This design was run with a modified .lib file in place of the original IHP SG13G2 PDK's. Gate delays, capacitances and power were changed (see the excerpt below), so these are not the results of the original IHP SG13G2. The PDK's .lef, .gds and wire RC files are unchanged.

### config.mk
export PLATFORM = ihp-sg13g2
export DESIGN_NAME = record_receiver
export DESIGN_NICKNAME = d
export VERILOG_FILES = /design/src/rtl/record_receiver.sv
export SDC_FILE = /design/constraint.sdc
export NUM_CORES = 1
export LEC_CHECK = 0
export ABC_AREA = 1
export BUFFER_PORTS_ARGS = -buffer_cell sg13g2_buf_2
export CAP_MARGIN = 0
export CORE_MARGIN = 25
export CORE_UTILIZATION = 60
export DETAILED_ROUTE_END_ITERATION = 7
export HOLD_SLACK_MARGIN = 0.12
export LIB_FILES = /design/modified/sg13g2_stdcell_typ_1p20V_25C.lib
export PLACE_DENSITY = 0.84
export SLEW_MARGIN = 20
export SYNTH_ARGS = -nofsm -noshare
export SYNTH_HDL_FRONTEND = slang
export SYNTH_SLANG_ARGS = --single-unit
### constraint.sdc
create_clock -name clk -period 1.6 [get_ports clk]
set_clock_uncertainty 0.05 [all_clocks]
set_input_delay 0.08 -clock clk [delete_from_list [all_inputs] [get_ports clk]]
set_output_delay 0.08 -clock clk [all_outputs]
set_load 0.05 [all_outputs]
### src/rtl/record_receiver.sv
// UART 8N1 receiver that reassembles 6-byte time-tag records into 47-bit words.
// Byte0 bit7 is a framing marker (must be 0); records are MSB-first.
module record_receiver #(
  parameter int CLKS_PER_BIT = 173,
  parameter int TIMEOUT_CLKS = 3460
) (
  input  logic        clk,
  input  logic        reset_n,
  input  logic        rx_in,
  output logic [46:0] record,
  output logic        record_valid,
  output logic        frame_err,
  output logic        sync_err,
  output logic        timeout_err,
  output logic        busy
);

  localparam int BW = $clog2(CLKS_PER_BIT);
  localparam int GW = $clog2(TIMEOUT_CLKS + 1);
  localparam logic [BW-1:0] HALF_BIT = BW'(CLKS_PER_BIT / 2);
  localparam logic [BW-1:0] LAST_BIT = BW'(CLKS_PER_BIT - 1);
  localparam logic [GW-1:0] LAST_GAP = GW'(TIMEOUT_CLKS - 1);

  typedef enum logic [1:0] {IDLE, START, DATA, STOP} state_t;

  state_t          state, state_n;
  logic            rx_s1, rx_s2;
  logic [BW-1:0]   bit_cnt, bit_cnt_n;
  logic [2:0]      bit_idx, bit_idx_n;
  logic [7:0]      shift, shift_n;
  logic            wait_high, wait_high_n;
  logic [GW-1:0]   gap_cnt;
  logic [2:0]      byte_cnt;
  logic [39:0]     partial;

  logic            byte_done;
  logic            frame_tick;
  logic            start_detect;
  logic            gap_active;
  logic            timeout_tick;

  // Two-flop synchroniser; resets to the idle (high) line level.
  always_ff @(posedge clk or negedge reset_n) begin
    if (!reset_n) begin
      rx_s1 <= 1'b1;
      rx_s2 <= 1'b1;
    end else begin
      rx_s1 <= rx_in;
      rx_s2 <= rx_s1;
    end
  end

  // NOTE: every combinational output gets a default first so no latch is inferred.
  always_comb begin
    state_n      = state;
    bit_cnt_n    = bit_cnt;
    bit_idx_n    = bit_idx;
    shift_n      = shift;
    wait_high_n  = wait_high;
    byte_done    = 1'b0;
    frame_tick   = 1'b0;
    start_detect = 1'b0;
    case (state)
      IDLE: begin
        // After a framing error the line may still be low; wait for it to recover.
        if (wait_high) begin
          if (rx_s2) wait_high_n = 1'b0;
        end else if (!rx_s2) begin
          state_n      = START;
          bit_cnt_n    = '0;
          start_detect = 1'b1;
        end
      end
      START: begin
        if (bit_cnt == HALF_BIT) begin
          bit_cnt_n = '0;
          bit_idx_n = '0;
          state_n   = rx_s2 ? IDLE : DATA;
        end else begin
          bit_cnt_n = bit_cnt + 1'b1;
        end
      end
      DATA: begin
        if (bit_cnt == LAST_BIT) begin
          bit_cnt_n = '0;
          shift_n   = {rx_s2, shift[7:1]};
          bit_idx_n = bit_idx + 1'b1;
          if (bit_idx == 3'd7) state_n = STOP;
        end else begin
          bit_cnt_n = bit_cnt + 1'b1;
        end
      end
      STOP: begin
        if (bit_cnt == LAST_BIT) begin
          bit_cnt_n = '0;
          state_n   = IDLE;
          if (rx_s2) begin
            byte_done = 1'b1;
          end else begin
            frame_tick  = 1'b1;
            wait_high_n = 1'b1;
          end
        end else begin
          bit_cnt_n = bit_cnt + 1'b1;
        end
      end
      default: state_n = IDLE;
    endcase
  end

  // NOTE: sequential state uses non-blocking assignments only.
  always_ff @(posedge clk or negedge reset_n) begin
    if (!reset_n) begin
      state     <= IDLE;
      bit_cnt   <= '0;
      bit_idx   <= '0;
      shift     <= '0;
      wait_high <= 1'b0;
    end else begin
      state     <= state_n;
      bit_cnt   <= bit_cnt_n;
      bit_idx   <= bit_idx_n;
      shift     <= shift_n;
      wait_high <= wait_high_n;
    end
  end

  assign gap_active   = (state == IDLE) && (byte_cnt != 3'd0);
  assign timeout_tick = gap_active && (gap_cnt == LAST_GAP);

  always_ff @(posedge clk or negedge reset_n) begin
    if (!reset_n) begin
      gap_cnt <= '0;
    end else if (start_detect || !gap_active || timeout_tick) begin
      gap_cnt <= '0;
    end else begin
      gap_cnt <= gap_cnt + 1'b1;
    end
  end

  // Record assembler; error cases are mutually exclusive by construction
  // (frame/sync come from STOP, timeout only from IDLE).
  always_ff @(posedge clk or negedge reset_n) begin
    if (!reset_n) begin
      byte_cnt     <= '0;
      partial      <= '0;
      record       <= '0;
      record_valid <= 1'b0;
      frame_err    <= 1'b0;
      sync_err     <= 1'b0;
      timeout_err  <= 1'b0;
    end else begin
      record_valid <= 1'b0;
      frame_err    <= 1'b0;
      sync_err     <= 1'b0;
      timeout_err  <= 1'b0;
      if (frame_tick) begin
        frame_err <= 1'b1;
        byte_cnt  <= '0;
      end else if (timeout_tick) begin
        timeout_err <= 1'b1;
        byte_cnt    <= '0;
      end else if (byte_done) begin
        if (byte_cnt == 3'd0 && shift[7]) begin
          sync_err <= 1'b1;
        end else if (byte_cnt == 3'd5) begin
          record       <= {partial[38:0], shift};
          record_valid <= 1'b1;
          byte_cnt     <= '0;
        end else begin
          partial  <= {partial[31:0], shift};
          byte_cnt <= byte_cnt + 1'b1;
        end
      end
    end
  end

  assign busy = (byte_cnt != 3'd0) || (state != IDLE);

endmodule

### ihp-sg13g2_excerpts/config.mk
# Some lines of ihp-sg13g2/config.mk
# The design's config.mk overrides what is set with ?=.
export DONT_USE_CELLS += \
sg13g2_lgcp_1 \
sg13g2_sighold \
sg13g2_slgcp_1 \
sg13g2_dfrbp_2
export IO_PLACER_V ?= Metal2
export IO_PLACER_H ?= Metal3
export CORE_MARGIN ?= 17.5
export PLACE_DENSITY ?= 0.65
export MIN_ROUTING_LAYER    ?= Metal2
export MAX_ROUTING_LAYER    ?= Metal5
### ihp-sg13g2_excerpts/tech.lef
# Some lines of ihp-sg13g2/lef/sg13g2_tech.lef
LAYER Metal2
  TYPE ROUTING ;
  DIRECTION VERTICAL ;
  PITCH 0.48 ;
  WIDTH 0.20 ;
END Metal2
LAYER Metal3
  TYPE ROUTING ;
  DIRECTION HORIZONTAL ;
  PITCH 0.42 ;
  WIDTH 0.20 ;
END Metal3
LAYER Metal4
  TYPE ROUTING ;
  DIRECTION VERTICAL ;
  PITCH 0.48 ;
  WIDTH 0.20 ;
END Metal4
LAYER Metal5
  TYPE ROUTING ;
  DIRECTION HORIZONTAL ;
  PITCH 0.42 ;
  WIDTH 0.20 ;
END Metal5
# Some lines of ihp-sg13g2/lef/sg13g2_stdcell.lef
SITE CoreSite
  CLASS CORE ;
  SIZE 0.48 BY 3.78 ;
END CoreSite
### ihp-sg13g2_excerpts/setRC.tcl
# Some lines of ihp-sg13g2/setRC.tcl
# kohm/um and pF/um, for estimates until the routed wires are extracted.
set_layer_rc -layer Metal2 -resistance 2.53519E-03 -capacitance 1.69121E-04
set_layer_rc -layer Metal3 -resistance 1.54329E-03 -capacitance 1.82832E-04
set_layer_rc -layer Metal4 -resistance 6.31424E-04 -capacitance 1.66454E-04
set_layer_rc -layer Metal5 -resistance 6.84051E-04 -capacitance 8.57431E-05
set_wire_rc -signal -resistance 2.07259E-03 -capacitance 1.73072E-04
set_wire_rc -clock -resistance 2.48603E-03 -capacitance 1.44812E-04
### ihp-sg13g2_excerpts/modified/cells.lib
/* Modified .lib (not the original IHP SG13G2 values) */
/* Excerpt of the modified library that the flow read. Cells: for some kinds of gate, the type with
   the most instances after synthesis of run 1. It also covers part of the worst setup path after
   layout of run 1. Delay tables are given for some arcs of that path, cut to the rows and columns
   near its slews and loads. Further tables are examples, with their first few index points only.
   Everything else is left out. */
/* /design/modified/sg13g2_stdcell_typ_1p20V_25C.lib (modified) */
library (sg13g2_stdcell_typ_1p20V_25C) {
  delay_model : table_lookup;
  capacitive_load_unit (1,pf);
  leakage_power_unit : "1pW";
  time_unit : "1ns";
  voltage_unit : "1V";
  nom_voltage : 1.2;
  power_lut_template (POWER_7x7ds1) {
    variable_1 : input_transition_time;
    variable_2 : total_output_net_capacitance;
  }
  lu_table_template (TIMING_DELAY_7x7ds1) {
    variable_1 : input_net_transition;
    variable_2 : total_output_net_capacitance;
  }
  power_lut_template (passive_POWER_7x1ds1) {
    variable_1 : input_transition_time;
  }
  cell (sg13g2_a21o_1) {
    area : 12.7008;
    cell_leakage_power : 288.099;
    pin (X) {
      direction : "output";
      function : "((A1*A2)+B1)";
      timing () {
        related_pin : "A1";
        timing_sense : positive_unate;
        timing_type : combinational;
        cell_rise (TIMING_DELAY_7x7ds1) {
          index_1 ("0.0186, 0.0966, 0.174");
          index_2 ("0.001, 0.0234, 0.039");
          values ( \
            "0.0662303, 0.124197, 0.160288", \
            "0.0956473, 0.153716, 0.18979", \
            "0.116495, 0.175485, 0.211586" \
          );
        }
      }
    }
    pin (A1) {
      direction : "input";
      capacitance : 0.00230994;
    }
    pin (A2) {
      direction : "input";
      capacitance : 0.00238624;
    }
    pin (B1) {
      direction : "input";
      capacitance : 0.00223689;
    }
  }
  cell (sg13g2_and3_1) {
    area : 12.7008;
    cell_leakage_power : 211.193;
    pin (X) {
      direction : "output";
      function : "(A*B*C)";
      timing () {
        related_pin : "A";
        timing_sense : positive_unate;
        timing_type : combinational;
        cell_rise (TIMING_DELAY_7x7ds1) {
          index_1 ("0.0186, 0.0966, 0.174");
          index_2 ("0.001, 0.0234");
          values ( \
            "0.0647283, 0.119166", \
            "0.087624, 0.142429", \
            "0.104291, 0.160201" \
          );
        }
      }
    }
    pin (A) {
      direction : "input";
      capacitance : 0.001775;
    }
    pin (B) {
      direction : "input";
      capacitance : 0.00176009;
    }
    pin (C) {
      direction : "input";
      capacitance : 0.00176574;
    }
  }
  cell (sg13g2_buf_1) {
    area : 7.2576;
    pin (X) {
      direction : "output";
      function : "A";
      timing () {
        related_pin : "A";
        timing_sense : positive_unate;
        timing_type : combinational;
        cell_fall (TIMING_DELAY_7x7ds1) {
          index_1 ("0.0186, 0.0966");
          index_2 ("0.0234, 0.039");
          values ( \
            "0.0571822, 0.0756702", \
            "0.0753321, 0.093855" \
          );
        }
      }
    }
    pin (A) {
      direction : "input";
      capacitance : 0.00162964;
    }
  }
  cell (sg13g2_buf_2) {
    area : 9.072;
    cell_leakage_power : 406.661;
    pin (X) {
      direction : "output";
      function : "A";
    }
    pin (A) {
      direction : "input";
      capacitance : 0.00188587;
    }
  }
  cell (sg13g2_dfrbpq_1) {
    area : 48.9888;
    cell_leakage_power : 1077.19;
    pin (Q) {
      direction : "output";
      function : "IQ";
      timing () {
        related_pin : "CLK";
        timing_sense : non_unate;
        timing_type : rising_edge;
        cell_fall (TIMING_DELAY_7x7ds1) {
          index_1 ("0.0186, 0.0966, 0.174");
          index_2 ("0.001, 0.0234");
          values ( \
            "0.0941138, 0.127562", \
            "0.117055, 0.15058", \
            "0.132478, 0.165985" \
          );
        }
      }
    }
    pin (CLK) {
      direction : "input";
      capacitance : 0.00207726;
      internal_power () {
        rise_power (passive_POWER_7x1ds1) {
          index_1 ("0.0186, 0.0966, 0.174");
          values ( \
            "0.0109363, 0.0105539, 0.01058" \
          );
        }
      }
    }
    pin (D) {
      direction : "input";
      capacitance : 0.00106471;
    }
    pin (RESET_B) {
      direction : "input";
      capacitance : 0.00381499;
    }
    ff (IQ,IQN) {
      clear : "RESET_B'";
      clocked_on : "CLK";
      next_state : "D";
    }
  }
  cell (sg13g2_dlygate4sd3_1) {
    area : 16.3296;
    pin (X) {
      direction : "output";
      function : "A";
      timing () {
        related_pin : "A";
        timing_sense : positive_unate;
        timing_type : combinational;
        cell_fall (TIMING_DELAY_7x7ds1) {
          index_1 ("0.0186, 0.0966");
          index_2 ("0.001, 0.0234, 0.039");
          values ( \
            "0.190233, 0.231638, 0.252559", \
            "0.2131, 0.254492, 0.275139" \
          );
        }
      }
    }
    pin (A) {
      direction : "input";
      capacitance : 0.00108126;
    }
  }
  cell (sg13g2_inv_1) {
    area : 5.4432;
    cell_leakage_power : 116.556;
    pin (Y) {
      direction : "output";
      function : "!(A)";
      timing () {
        related_pin : "A";
        timing_sense : negative_unate;
        timing_type : combinational;
        cell_rise (TIMING_DELAY_7x7ds1) {
          index_1 ("0.0186, 0.0966, 0.174");
          index_2 ("0.001, 0.0234");
          values ( \
            "0.0135727, 0.056032", \
            "0.02629, 0.0840701", \
            "0.0326431, 0.10628" \
          );
        }
      }
    }
    pin (A) {
      direction : "input";
      capacitance : 0.00275275;
    }
  }
  cell (sg13g2_nand2_1) {
    area : 7.2576;
    cell_leakage_power : 158.429;
    pin (Y) {
      direction : "output";
      function : "!(A*B)";
      internal_power () {
        related_pin : "B";
        rise_power (POWER_7x7ds1) {
          index_1 ("0.0186, 0.0966, 0.174");
          index_2 ("0.001, 0.0234");
          values ( \
            "0.0025895, 0.00278536", \
            "0.00238699, 0.00260465", \
            "0.00254143, 0.00252279" \
          );
        }
      }
    }
    pin (A) {
      direction : "input";
      capacitance : 0.00294365;
    }
    pin (B) {
      direction : "input";
      capacitance : 0.00303768;
    }
  }
  cell (sg13g2_nand4_1) {
    area : 10.8864;
    pin (Y) {
      direction : "output";
      function : "!(A*B*C*D)";
      timing () {
        related_pin : "A";
        timing_sense : negative_unate;
        timing_type : combinational;
        cell_fall (TIMING_DELAY_7x7ds1) {
          index_1 ("0.0186, 0.0966, 0.174");
          index_2 ("0.001, 0.0234");
          values ( \
            "0.0314282, 0.129916", \
            "0.0458061, 0.148226", \
            "0.0559367, 0.16651" \
          );
        }
      }
    }
    pin (A) {
      direction : "input";
      capacitance : 0.00292845;
    }
    pin (B) {
      direction : "input";
      capacitance : 0.00307055;
    }
    pin (C) {
      direction : "input";
      capacitance : 0.00308965;
    }
    pin (D) {
      direction : "input";
      capacitance : 0.00305933;
    }
  }
  cell (sg13g2_nor2_1) {
    area : 7.2576;
    cell_leakage_power : 170.822;
    pin (Y) {
      direction : "output";
      function : "!(A+B)";
      timing () {
        related_pin : "B";
        timing_sense : negative_unate;
        timing_type : combinational;
        cell_fall (TIMING_DELAY_7x7ds1) {
          index_1 ("0.0186, 0.0966, 0.174");
          index_2 ("0.001, 0.0234, 0.039");
          values ( \
            "0.0116275, 0.0390825, 0.0573518", \
            "0.0228941, 0.0634839, 0.0833112", \
            "0.0289081, 0.0817032, 0.10504" \
          );
        }
      }
      internal_power () {
        related_pin : "B";
        rise_power (POWER_7x7ds1) {
          index_1 ("0.0186, 0.0966, 0.174");
          index_2 ("0.001, 0.0234");
          values ( \
            "0.00188939, 0.00224278", \
            "0.00181883, 0.00202853", \
            "0.00194916, 0.00200982" \
          );
        }
      }
    }
    pin (A) {
      direction : "input";
      capacitance : 0.00285824;
    }
    pin (B) {
      direction : "input";
      capacitance : 0.00274392;
    }
  }
  cell (sg13g2_nor2_2) {
    area : 10.8864;
    pin (Y) {
      direction : "output";
      function : "!(A+B)";
      timing () {
        related_pin : "B";
        timing_sense : negative_unate;
        timing_type : combinational;
        cell_rise (TIMING_DELAY_7x7ds1) {
          index_1 ("0.0186, 0.0966, 0.174");
          index_2 ("0.001, 0.0234, 0.039");
          values ( \
            "0.0164623, 0.0526381, 0.0768367", \
            "0.02734, 0.0706183, 0.0953603", \
            "0.0329374, 0.0856549, 0.112585" \
          );
        }
      }
    }
    pin (A) {
      direction : "input";
      capacitance : 0.00545512;
    }
    pin (B) {
      direction : "input";
      capacitance : 0.00526806;
    }
  }
  cell (sg13g2_o21ai_1) {
    area : 9.072;
    cell_leakage_power : 165.898;
    pin (Y) {
      direction : "output";
      function : "!((A1+A2)*B1)";
      timing () {
        related_pin : "A1";
        timing_sense : negative_unate;
        timing_type : combinational;
        cell_rise (TIMING_DELAY_7x7ds1) {
          index_1 ("0.0186, 0.0966, 0.174");
          index_2 ("0.001, 0.0234, 0.039");
          values ( \
            "0.0474575, 0.158775, 0.234999", \
            "0.0676973, 0.181783, 0.258207", \
            "0.0808576, 0.201473, 0.278177" \
          );
        }
      }
    }
    pin (A1) {
      direction : "input";
      capacitance : 0.00236009;
    }
    pin (A2) {
      direction : "input";
      capacitance : 0.00233842;
    }
    pin (B1) {
      direction : "input";
      capacitance : 0.00224674;
    }
  }
  cell (sg13g2_xnor2_1) {
    area : 14.5152;
    cell_leakage_power : 473.284;
    pin (Y) {
      direction : "output";
      function : "!(A^B)";
      timing () {
        related_pin : "A";
        timing_sense : non_unate;
        timing_type : combinational;
        cell_rise (TIMING_DELAY_7x7ds1) {
          index_1 ("0.0186, 0.0966, 0.174");
          index_2 ("0.001, 0.0234, 0.039");
          values ( \
            "0.0402531, 0.137947, 0.204497", \
            "0.060634, 0.161751, 0.22857", \
            "0.0732949, 0.182312, 0.249708" \
          );
        }
      }
    }
    pin (A) {
      direction : "input";
      capacitance : 0.00584666;
    }
    pin (B) {
      direction : "input";
      capacitance : 0.00529184;
    }
  }
}
The following results are with the modified .lib, not the original.
The excerpt's cells in the synthesized netlist of run 1.
Instances and area: nor2_1 (number 177, area of all instances 1284.6 um2); dfrbpq_1 (number 129, area of all instances 6319.6 um2); nand2_1 (number 88, area of all instances 638.7 um2); inv_1 (number 73, area of all instances 397.4 um2); o21ai_1 (number 52, area of all instances 471.7 um2); buf_2 (number 14, area of all instances 127.0 um2); buf_1 (number 9, area of all instances 65.3 um2); nand4_1 (number 6, area of all instances 65.3 um2); nor2_2 (number 3, area of all instances 32.7 um2); xnor2_1 (number 2, area of all instances 29.0 um2); a21o_1 (number 2, area of all instances 25.4 um2); and3_1 (number 2, area of all instances 25.4 um2); types not in the excerpt (12) (number 59, area of all instances 656.8 um2); all cells (number 616, area of all instances 10138.9 um2).

Worst setup path after layout of run 1, arc by arc. With extracted wires. A load is pins plus wire; the timer also models wire resistance, so a delay can differ from the table's value at that load.

Kind: register to register. Launch clock arrival: 0.1841 ns.

Arcs: dfrbpq_1 (timing arc CLK -> Q, edge in and out rise -> fall, input wire delay 0.0000 ns, slew at the input 0.0168 ns, fanout 2, output load 0.0080 pF, cell delay 0.1040 ns); inv_1 (timing arc A -> Y, edge in and out fall -> rise, input wire delay 0.0001 ns, slew at the input 0.0204 ns, fanout 3, output load 0.0124 pF, cell delay 0.0355 ns); nand4_1 (timing arc A -> Y, edge in and out rise -> fall, input wire delay 0.0001 ns, slew at the input 0.0372 ns, fanout 1, output load 0.0079 pF, cell delay 0.0653 ns); nor2_2 (timing arc B -> Y, edge in and out fall -> rise, input wire delay 0.0001 ns, slew at the input 0.0661 ns, fanout 6, output load 0.0261 pF, cell delay 0.0676 ns); nand4_1 (timing arc A -> Y, edge in and out rise -> fall, input wire delay 0.0005 ns, slew at the input 0.0661 ns, fanout 2, output load 0.0105 pF, cell delay 0.0828 ns); nor2_1 (timing arc B -> Y, edge in and out fall -> rise, input wire delay 0.0001 ns, slew at the input 0.0818 ns, fanout 7, output load 0.0351 pF, cell delay 0.1396 ns); inv_1 (timing arc A -> Y, edge in and out rise -> fall, input wire delay 0.0008 ns, slew at the input 0.1586 ns, fanout 8, output load 0.0261 pF, cell delay 0.1006 ns); buf_1 (timing arc A -> X, edge in and out fall -> fall, input wire delay 0.0002 ns, slew at the input 0.0726 ns, fanout 8, output load 0.0359 pF, cell delay 0.0841 ns); buf_1 (timing arc A -> X, edge in and out fall -> fall, input wire delay 0.0004 ns, slew at the input 0.0618 ns, fanout 7, output load 0.0276 pF, cell delay 0.0720 ns); nor2_1 (timing arc B -> Y, edge in and out fall -> rise, input wire delay 0.0004 ns, slew at the input 0.0486 ns, fanout 1, output load 0.0078 pF, cell delay 0.0456 ns); nor2_1 (timing arc B -> Y, edge in and out rise -> fall, input wire delay 0.0001 ns, slew at the input 0.0445 ns, fanout 1, output load 0.0050 pF, cell delay 0.0211 ns); dlygate4sd3_1 (timing arc A -> X, edge in and out fall -> fall, input wire delay 0.0000 ns, slew at the input 0.0146 ns, fanout 1, output load 0.0035 pF, cell delay 0.1936 ns).

Arrival time: 1.1985 ns. Required time: 1.6700 ns. Setup slack: 0.4715 ns.

The following results are with the modified .lib, not the original.
==> results.tsv, run 1 <==
stage	metric	value	unit
outcome	run status	finished, violations left	
outcome	failing checks	fanout limit	
clock_network	CTS tree	done	
routing	routed length per instance	22.7	um
clock_network	worst skew pair latency	0.19	ns
clock_network	Max clock buf depth	3	
grt	grt total ovfl	0	
floorplanning	io pins	55	
yosys	sequential area share after synthesis	0.623	
floorplanning	core area	0.0166	mm2
setup_path	most used cell, CP	nor2_1	
routing	wl on Metal2	9.93	mm
setup_path	CP peak stage delay	0.19	ns
floorplanning	Tap Cells	0	
yosys	cell area after synthesis	0.0101	mm2
sta	final setup fails	0	
power	Worst VDD drop	6.32	mV
grt	antenna violations before repair	0	
run	Max-Cap Viols	0	
routing	Metal4 wire len	396	um
routing	DRT iter0 DRCs	215	
setup_path	Critical Path AT	1.20	ns
yosys	ys flop type	dfrbpq_1	
cells_and_area	final non-filler cell total	762	
setup_path	WP buf/inv	5	
sta	Relative slew margins	0.935	
setup_path	critical path launch point type	register	
power	Power Total	7240	uW
setup_path	cell breakdown of the critical path	inv_1 > nand4_1 > nor2_2 > nand4_1 > nor2_1 > inv_1 > buf_1 > buf_1 > nor2_1 > nor2_1 > dlygate4sd3_1	
yosys	count leader, synth	nor2_1	
routing	via count	4341	
setup_path	Max Fanout on Critical Path	8	
clock_network	Num CTS Buffers	49	
yosys	Synth top area share	0.623	
cells_and_area	final net count	766	
yosys	Netlist cell types	24	
grt	first-pass GRT wire length	27.6	mm
clock_network	H-tree Lvls	5	
clock_network	clock root cell	buf_4	
setup_path	crit-path leading delay family	buffers and inverters	
yosys	Post-Syn Instances	616	
yosys	top cells by count, synth	177 x nor2_1, 129 x dfrbpq_1, 88 x nand2_1, 73 x inv_1, 52 x o21ai_1	
sta	final hold slack	0.119	ns
yosys	syn avg cell area	16.5	um2
min_path	Hold WC Path Type	reg -> reg	
sta	setup TNS	0	ns
placement	Buffers on Ports	54	
cells_and_area	P&R area growth vs syn	17.1	%
cells_and_area	diode count	0	
sta	worst slew pin tran	0.164	ns
setup_path	Crit Path Class	reg -> reg	
routing	drt pass-1 iters	4	
floorplanning	DIE WIDTH	180	um
routing	Detailed Route WL	17.3	mm
sta	post-layout minimum cycle time	1.13	ns
clock_network	post-CTS resize count	0	
placement	DPL Wire Length	12.3	mm
sta	FMAX	886	MHz
floorplanning	Die Area	0.0324	mm2
cells_and_area	footprint of the multi-input gates	0.00307	mm2
grt	largest net degree at the start of global routing	17	
floorplanning	starting density of the core	0.611	
sta	Final period util	0.705	
yosys	Post-Syn Nets	619	
routing	Post-DRT Antenna Nets	0	
power	total power per unit cell area	610	mW/mm2
yosys	top cells by area, synth	dfrbpq_1 62%, nor2_1 13%, nand2_1 6.3%, o21ai_1 4.7%, inv_1 3.9%	
floorplanning	die height	180	um
clock_network	Post-CTS Hold Buffers	23	
routing	Vias/cell	5.70	
sta	Final Slew Violations	0	
sta	endpoints failing hold	0	
routing	DR WL Metal3	6.98	mm
setup_path	CP max stage cell	dlygate4sd3_1	
yosys	cell taking the most area after synthesis	dfrbpq_1	
yosys	flops & latches, synth	129	
clock_network	Worst-path clk slew	0.02	ns
setup_path	Required @ worst endpoint	1.67	ns
placement	Routability Congestion	0.469	
cells_and_area	layout cell share with drive strength beyond 1	0.142	
sta	max-fanout violation count	1	
clock_network	CTS sink count	129	
grt	number of global-route vias before repair	4324	
placement	Placed Cells	689	
setup_path	CP Capture Type	register	
grt	GRT Total Usage	0.0744	
clock_network	postcts setup bufs	0	
sta	RSZ-0062 raised after global routing	false	
cells_and_area	register area	0.00632	mm2
floorplanning	site row count	34	
yosys	Syn. warnings	1	
power	P_leak	0.621	uW
routing	DRC viols	0	
cells_and_area	Filler Cells Inserted	729	
-- kinds of logic after synthesis --
group	share of synthesized area
AOI/OAI and AO/OA	0.0508
xor gates and xnor gates	0.00573
buffers and inverters	0.0739
DFF	0.623
and+or+nand+nor	0.246
-- flip-flops by register name, indices dropped and copies added (netlist names), 2 cells and up --
signal and cells:
state 2, shift 8, byte_cnt 3, bit_cnt 8
bit_idx 3, gap_cnt 12, partial 39, record 47
-- power breakdown --
part	switching (uW)	total (uW)	internal (uW)
logic	222	337	115
registers	41.2	4460	4420
clock network	741	2440	1700
-- worst paths after layout --
| check | start | to | slack [ns] | cells past startpoint |
|---|---|---|---|---|
| hold / removal | record[14] | record[14] | 0.12 | 2 |
| min in group asynchronous | reset_n | partial[0] | 0.14 | 2 |
| setup / recovery | bit_cnt[6] | record[45] | 0.47 | 11 |
| hold reg to reg | record[14] | record[14] | 0.12 | 2 |
| setup reg to reg | bit_cnt[6] | record[45] | 0.47 | 11 |
| max in group asynchronous | reset_n | record_valid | 0.94 | 6 |
-- per-layer routing --
metal   GRT usage  share of wire
Metal2      0.205           0.57
Metal3      0.104           0.40
Metal4          0          0.023
Metal5          0              0
-- layout by cell type, fill, tap and decap left out, drive strengths merged --
cell           n
dfrbpq       129
nand2b         5
o21ai         52
nand3b         1
nor2         180
nand2         88
nor4           2
buf          153
xor2           2
nor3          23
a21oi          2
nand3         11
a21o           2
inv           73
nand4          6
xnor2          2
nor2b          6
dlygate4sd3   23
and3           2
-- final cells by class --
cell class              instances  area share
inverters                      73      0.0335
flip-flops and latches        129       0.532
clock buffers                  50      0.0729
multi-input cells             384       0.259
repair buffers                126       0.103
-- metrics by stage --
stage / setup slack, ns / area (um2) / util
floorplan: 0.934 / 10100 / -
global placement: 0.679 / 10600 / 0.641
detailed placement: 0.610 / 10600 / 0.641
CTS: 0.497 / 11900 / 0.716
global route: 0.403 / 11900 / 0.716
finish: 0.471 / 11900 / 0.716
-- worst reg2reg max path: cells and delay by family (launching register included) --
| family | cells | stage delay [ns] |
|---|---|---|
| AND/OR/NAND/NOR | 6 | 0.43 |
| flip-flops | 1 | 0.10 |
| buffers and inverters | 5 | 0.48 |
Power figures use the tool's default switching activity.
==> run 2, diff against run 1 <==
--- a/config.mk
+++ b/config.mk
@@ -5,15 +5,15 @@
 export SDC_FILE = /design/constraint.sdc
 export NUM_CORES = 1
 export LEC_CHECK = 0
-export ABC_AREA = 1
+export ABC_AREA = 0
 export BUFFER_PORTS_ARGS = -buffer_cell sg13g2_buf_2
 export CAP_MARGIN = 0
 export CORE_MARGIN = 25
-export CORE_UTILIZATION = 60
+export CORE_UTILIZATION = 52
 export DETAILED_ROUTE_END_ITERATION = 7
 export HOLD_SLACK_MARGIN = 0.12
 export LIB_FILES = /design/modified/sg13g2_stdcell_typ_1p20V_25C.lib
-export PLACE_DENSITY = 0.84
+export PLACE_DENSITY = 0.78
 export SLEW_MARGIN = 20
 export SYNTH_ARGS = -nofsm -noshare
 export SYNTH_HDL_FRONTEND = slang
==> constraint.sdc (replaced) <==
create_clock -name clk -period 1 [get_ports clk]
set_clock_uncertainty 0.05 [all_clocks]
set_input_delay 0.05 -clock clk [delete_from_list [all_inputs] [get_ports clk]]
set_output_delay 0.05 -clock clk [all_outputs]
set_load 0.05 [all_outputs]
The following results are with the modified .lib, not the original.
==> results.tsv, run 2 <==
stage	metric	value	unit	change
placement	Buffers on Ports	54		unchanged
cells_and_area	final net count	522		-32%
grt	largest net degree at the start of global routing	17		unchanged
floorplanning	site row count	35		+2.9%
grt	first-pass GRT wire length	22.2	mm	-20%
clock_network	H-tree Lvls	5		unchanged
min_path	Hold Path Depth	1		-1
cells_and_area	highest-count cells in the layout ignoring fill and taps	129 x dfrbpq_1, 93 x mux2_1, 60 x buf_2		
min_path	hold path startpoint	gap_cnt[0]		
power	total power per unit cell area	1020	mW/mm2	+67%
cells_and_area	P&R area growth vs syn	14.5	%	
grt	GRT Total Usage	0.0562		-0.0182
clock_network	worst skew pair latency	0.18	ns	about the same
yosys	count leader, synth	dfrbpq_1		
clock_network	Worst-path clk slew	0.02	ns	about the same
setup_path	worst r2r src	bit_cnt[2]		
setup_path	CP Capture Type	register		
sta	worst slew pin tran	0.161	ns	-0.00267 ns
routing	DRT iter0 DRCs	139		-35%
setup_path	Max Fanout on Critical Path	7		-1
run	Max-Cap Viols	0		unchanged
cells_and_area	layout cell share with drive strength beyond 1	0.214		+0.0726
grt	antenna violations before repair	0		unchanged
yosys	flops & latches, synth	129		unchanged
clock_network	Num CTS Buffers	49		unchanged
cells_and_area	max reg flops	47		unchanged
yosys	cell taking the most area after synthesis	dfrbpq_1		
outcome	failing checks	fanout limit		
placement	DPL Wire Length	10.3	mm	-17%
routing	Detailed Route WL	14.1	mm	-18%
yosys	ys flop type	dfrbpq_1		
routing	routed length per instance	27.3	um	+20%
setup_path	critical path launch point type	register		
sta	setup TNS	0	ns	unchanged
sta	post-layout minimum cycle time	0.908	ns	-0.221 ns
floorplanning	DIE WIDTH	187	um	+3.7%
clock_network	Max clock buf depth	3		unchanged
setup_path	Crit Path Class	reg -> reg		
routing	DRC viols	0		unchanged
yosys	Post-Syn Nets	390		-37%
setup_path	flop2flop setup slack	0.09	ns	-0.38 ns
floorplanning	die height	187	um	+3.7%
floorplanning	io pins	55		unchanged
yosys	Post-Syn Instances	387		-37%
cells_and_area	Largest regs	record (47), partial (39), gap_cnt (12)		
setup_path	CP peak stage delay	0.16	ns	-0.03 ns
sta	final setup fails	0		unchanged
sta	worst setup margin	0.0921	ns	-0.379 ns
yosys	sequential area share after synthesis	0.651		+0.0274
setup_path	Required @ worst endpoint	1.06	ns	-0.61 ns
sta	Relative slew margins	0.936		+0.00106
placement	post-place setup slack	0.0747	ns	-0.535 ns
min_path	Hold WC Path Type	reg -> reg		
sta	max-fanout violation count	1		unchanged
power	Worst VDD drop	8.64	mV	+37%
cells_and_area	commonest non-fill, non-tap cell in the layout	dfrbpq_1		
yosys	Syn. warnings	1		unchanged
clock_network	CTS sink count	129		unchanged
yosys	Netlist cell types	29		+21%
cells_and_area	Top reg by flops	record		
power	Power Total	11300	uW	+57%
cells_and_area	diode count	0		unchanged
clock_network	CTS tree	done		
grt	grt total ovfl	0		unchanged
setup_path	R2R Path End	record[13]		
cells_and_area	Finished Cell Area	0.0111	mm2	-6.4%
power	P_leak	0.801	uW	+29%
floorplanning	starting density of the core	0.540		-0.0705
floorplanning	Die Area	0.0348	mm2	+7.6%
min_path	Hold EP	gap_cnt[0]		
yosys	syn avg cell area	25.1	um2	+52%
routing	via count	3102		-29%
setup_path	Worst R2R Path Depth	7		-4
sta	RSZ-0062 raised after global routing	false		
sta	FMAX	1100	MHz	+24%
routing	Post-DRT Antenna Nets	0		unchanged
sta	endpoints failing hold	0		unchanged
placement	Routability Congestion	0.475		+1.3%
outcome	run status	finished, violations left		
yosys	cell area after synthesis	0.00971	mm2	-4.2%
setup_path	CP max stage cell	mux2_1		
grt	number of global-route vias before repair	3389		-22%
floorplanning	core area	0.0180	mm2	+8.3%
cells_and_area	Util after Layout	0.619		-0.0968
floorplanning	Tap Cells	0		unchanged
setup_path	most used cell, CP	buf_1		
sta	Final period util	0.908		+0.203
yosys	top cells by area, synth	dfrbpq_1 65%, mux2_1 17%, nor2_1 2.3%, xor2_1 1.5%, buf_16 1.4%		
yosys	Synth top area share	0.651		+0.0274
routing	Vias/cell	5.99		+5.1%
clock_network	clock root cell	buf_4		
sta	Final Slew Violations	0		unchanged
yosys	top cells by count, synth	129 x dfrbpq_1, 93 x mux2_1, 31 x nor2_1, 15 x nand2_1		
setup_path	Critical Path AT	0.96	ns	-0.24 ns
setup_path	cell breakdown of the critical path	and2_1 > nand4_1 > nor4_2 > nor2b_1 > buf_1 > buf_1 > mux2_1		
placement	placed cell area	0.0102	mm2	-4.3%
routing	drt pass-1 iters	4		unchanged
==> run 2: cell count changes in the layout (fill, tap and decap cells not counted), sizes merged, moves of 6 or more <==
cell	change
nand2	-73
xor2	+8
nor2	-149
inv	-63
xnor2	+7
mux2	+93
o21ai	-42
nor3	-16
dlygate4sd3	-19
and2	+6
==> run 2: worst max-delay path: cells and delay by family (launching register included) <==
family,cells,cell delay [ns]
AND/OR/NAND/NOR,4,0.32
multiplexers,1,0.16
buffers and inverters,2,0.15
flip-flops,1,0.14
==> run 2: final cells by class <==
class	instances	area, um2
Sequential cell	129	6320
Clock buffer	50	865
Inverter	10	54.4
Timing Repair Buffer	102	884
Fill cell	837	6850
Multi-Input combinational cell	227	3000
==> run 2: power breakdown <==
group          switching [uW]  internal [uW]
clock                    1160           2710
sequential               69.1           7040
combinational             225            133
==> run 2: logic make-up after synthesis <==
| kind of cell | after synthesis | synth area share |
|---|---|---|
| AND/OR/NAND/NOR | 97 | 0.0885 |
| buffers and inverters | 31 | 0.0413 |
| flip-flops | 129 | 0.651 |
| AO/OA/AOI/OAI | 18 | 0.0174 |
| XOR/XNOR | 19 | 0.0284 |
| multiplexers | 93 | 0.174 |
==> run 2: repair_timing <==
| item | CTS | global route |
|---|---|---|
| setup buffers | 0 | 0 |
| hold endpoints to repair | 68 | 0 |
| gates resized for setup | 0 | 4 |
| setup endpoints to repair | 0 | 14 |
| hold buffers | 4 | 0 |
==> run 2: metrics by stage <==
| stage | cells | hold slack (ns) |
|---|---|---|
| 3_5_place_dp | 464 | 0.0635 |
| 3_3_place_gp | 464 | 0.0624 |
| 6_report | 518 | 0.124 |
| 2_1_floorplan | 387 | 0.0307 |
| 4_1_cts | 518 | 0.126 |
| 5_1_grt | 518 | 0.136 |
==> run 2: per-layer routing <==
metal	track usage	vias up	wire [um]
Metal3	0.0891	36	6240
Metal4	0.000521	0	196
Metal2	0.141	1363	7690
Metal1	-	1703	-
Metal5	0	-	0
==> run 2: worst max-delay path by stage <==
stage | from | to | slack [ns]
after global routing | bit_cnt[2] | record[19] | 0.01
final | bit_cnt[2] | record[13] | 0.09
after detailed placement | bit_cnt[2] | record[35] | 0.07
after floorplan | bit_cnt[2] | record[18] | 0.17
after CTS | bit_cnt[2] | record[34] | 0.07
after global placement | bit_cnt[2] | record[34] | 0.10
==> run 3, diff against run 2 <==
--- a/config.mk
+++ b/config.mk
@@ -8,12 +8,15 @@
 export ABC_AREA = 0
 export BUFFER_PORTS_ARGS = -buffer_cell sg13g2_buf_2
 export CAP_MARGIN = 0
+export CELL_PAD_IN_SITES_DETAIL_PLACEMENT = 1
+export CELL_PAD_IN_SITES_GLOBAL_PLACEMENT = 2
 export CORE_MARGIN = 25
-export CORE_UTILIZATION = 52
+export CORE_UTILIZATION = 39
 export DETAILED_ROUTE_END_ITERATION = 7
 export HOLD_SLACK_MARGIN = 0.12
 export LIB_FILES = /design/modified/sg13g2_stdcell_typ_1p20V_25C.lib
-export PLACE_DENSITY = 0.78
+export PLACE_DENSITY_LB_ADDON = 0.1
+export SKIP_CTS_REPAIR_TIMING = 1
 export SLEW_MARGIN = 20
 export SYNTH_ARGS = -nofsm -noshare
 export SYNTH_HDL_FRONTEND = slang
The following results are with the modified .lib, not the original.
==> results.tsv, run 3 (synthesis results as in run 2) <==
stage	metric	value	unit	change
sta	final setup fails	0		unchanged
power	Worst VDD drop	10.7	mV	+24%
routing	DRT iter0 DRCs	90		-35%
setup_path	flop2flop setup slack	0.09	ns	about the same
floorplanning	DIE WIDTH	208	um	+11%
sta	FMAX	1100	MHz	-0.56%
clock_network	Worst-path clk slew	0.01	ns	about the same
setup_path	Critical Path AT	0.94	ns	-0.02 ns
placement	Placed Cells	471		+1.5%
cells_and_area	Filler Cells Inserted	1483		+77%
setup_path	most used cell, CP	buf_2		
floorplanning	starting density of the core	0.399		-0.141
floorplanning	die height	208	um	+11%
routing	Post-DRT Antenna Nets	0		unchanged
cells_and_area	Finished Cell Area	0.0118	mm2	+6.3%
placement	post-place setup slack	0.0586	ns	-0.0161 ns
sta	Final period util	0.913		+0.00508
setup_path	CP max stage cell	mux2_1		
clock_network	worst skew pair latency	0.15	ns	-0.03 ns
floorplanning	site row count	41		+17%
cells_and_area	diode count	0		unchanged
sta	max-fanout violation count	1		unchanged
min_path	Hold WC Path Type	reg -> reg		
setup_path	Crit Path Class	reg -> reg		
outcome	failing checks	fanout limit		
grt	first-pass GRT wire length	25.1	mm	+13%
sta	Relative slew margins	0.931		-0.00496
floorplanning	io pins	55		unchanged
cells_and_area	final net count	529		+1.3%
run	Max-Cap Viols	0		unchanged
setup_path	CP peak stage delay	0.15	ns	about the same
outcome	run status	finished, violations left		
cells_and_area	Largest regs	record (47), partial (39), gap_cnt (12)		
clock_network	clock root cell	buf_8		
cells_and_area	Top reg by flops	record		
setup_path	CP Capture Type	register		
routing	Vias/cell	6.15		+2.6%
floorplanning	core area	0.0243	mm2	+35%
grt	grt total ovfl	0		unchanged
sta	endpoints failing hold	0		unchanged
sta	worst slew pin tran	0.174	ns	+0.0124 ns
clock_network	Max clock buf depth	3		unchanged
clock_network	CTS sink count	129		unchanged
placement	placed cell area	0.0102	mm2	+0.66%
cells_and_area	highest-count cells in the layout ignoring fill and taps	129 x dfrbpq_1, 93 x mux2_1, 66 x buf_2		
floorplanning	Die Area	0.0432	mm2	+24%
placement	Buffers on Ports	54		unchanged
routing	Detailed Route WL	15.9	mm	+13%
sta	Final Slew Violations	0		unchanged
power	total power per unit cell area	1220	mW/mm2	+19%
setup_path	Max Fanout on Critical Path	8		+1
grt	largest net degree at the start of global routing	17		unchanged
cells_and_area	P&R area growth vs syn	21.7	%	
sta	RSZ-0062 raised after global routing	false		
sta	worst setup margin	0.0870	ns	-0.00508 ns
sta	post-layout minimum cycle time	0.913	ns	+0.00508 ns
clock_network	CTS tree	done		
cells_and_area	max reg flops	47		unchanged
setup_path	critical path launch point type	register		
placement	DPL Wire Length	11.4	mm	+12%
grt	number of global-route vias before repair	3678		+8.5%
setup_path	cell breakdown of the critical path	and2_1 > nand4_1 > nor4_2 > nor2b_1 > buf_2 > buf_2 > buf_2 > mux2_1		
cells_and_area	layout cell share with drive strength beyond 1	0.221		+0.00667
clock_network	Num CTS Buffers	49		unchanged
setup_path	Required @ worst endpoint	1.03	ns	-0.03 ns
power	P_leak	1.27	uW	+59%
routing	DRC viols	0		unchanged
cells_and_area	final non-filler cell total	525		+1.4%
cells_and_area	commonest non-fill, non-tap cell in the layout	dfrbpq_1		
placement	Routability Congestion	0.529		+11%
sta	setup TNS	0	ns	unchanged
routing	drt pass-1 iters	4		unchanged
routing	via count	3227		+4.0%
floorplanning	Tap Cells	0		unchanged
routing	routed length per instance	30.3	um	+11%
cells_and_area	Util after Layout	0.486		-0.133
grt	GRT Total Usage	0.0513		-0.00488
grt	antenna violations before repair	0		unchanged
clock_network	H-tree Lvls	5		unchanged
run 3: stage by stage:
step	power (uW)	hold slack, ns
floorplan	7390	0.0307
global placement	7520	0.0603
global route	14800	0.139
CTS	14500	-0.105
finish	14400	0.124
detailed placement	7530	0.0608
run 3: final cells by class:
cell class	instances	area (um2)	share of cell area
clock buffer	50	1510	0.128
inverter	10	54.4	0.00460
multi-input combinational	227	2990	0.253
sequential	129	6320	0.534
timing repair buffer	109	945	0.0799
run 3: path summary, 6_finish.rpt:
| check | depth (start not counted) | from | endpoint |
|---|---|---|---|
| setup / recovery | 8 | bit_cnt[3] | record[37] |
| hold reg to reg | 2 | wait_high | wait_high |
| setup reg to reg | 8 | bit_cnt[3] | record[37] |
| hold / removal | 2 | wait_high | wait_high |
| min in group asynchronous | 2 | reset_n | byte_cnt[2] |
| max in group asynchronous | 5 | reset_n | record[21] |
run 3: worst max-delay path: cells and delay by family (launching register included):
| kind | cells | cell delay, ns |
|---|---|---|
| multiplexers | 1 | 0.15 |
| flip-flops | 1 | 0.12 |
| AND/OR/NAND/NOR | 4 | 0.31 |
| buffers and inverters | 3 | 0.20 |
run 3: where the power goes:
| group | internal (uW) | switching, uW | total (uW) |
|---|---|---|---|
| Clock | 5400 | 1500 | 6900 |
| Combinational | 151 | 282 | 433 |
| Sequential | 7050 | 27.5 | 7070 |
run 3: per-layer routing:
metal / up-vias / track usage / routed length [um]
Metal5: - / 0 / 0
Metal4: 0 / 0 / 18
Metal3: 2 / 0.0840 / 7200
Metal2: 1507 / 0.126 / 8680
Metal1: 1718 / - / -
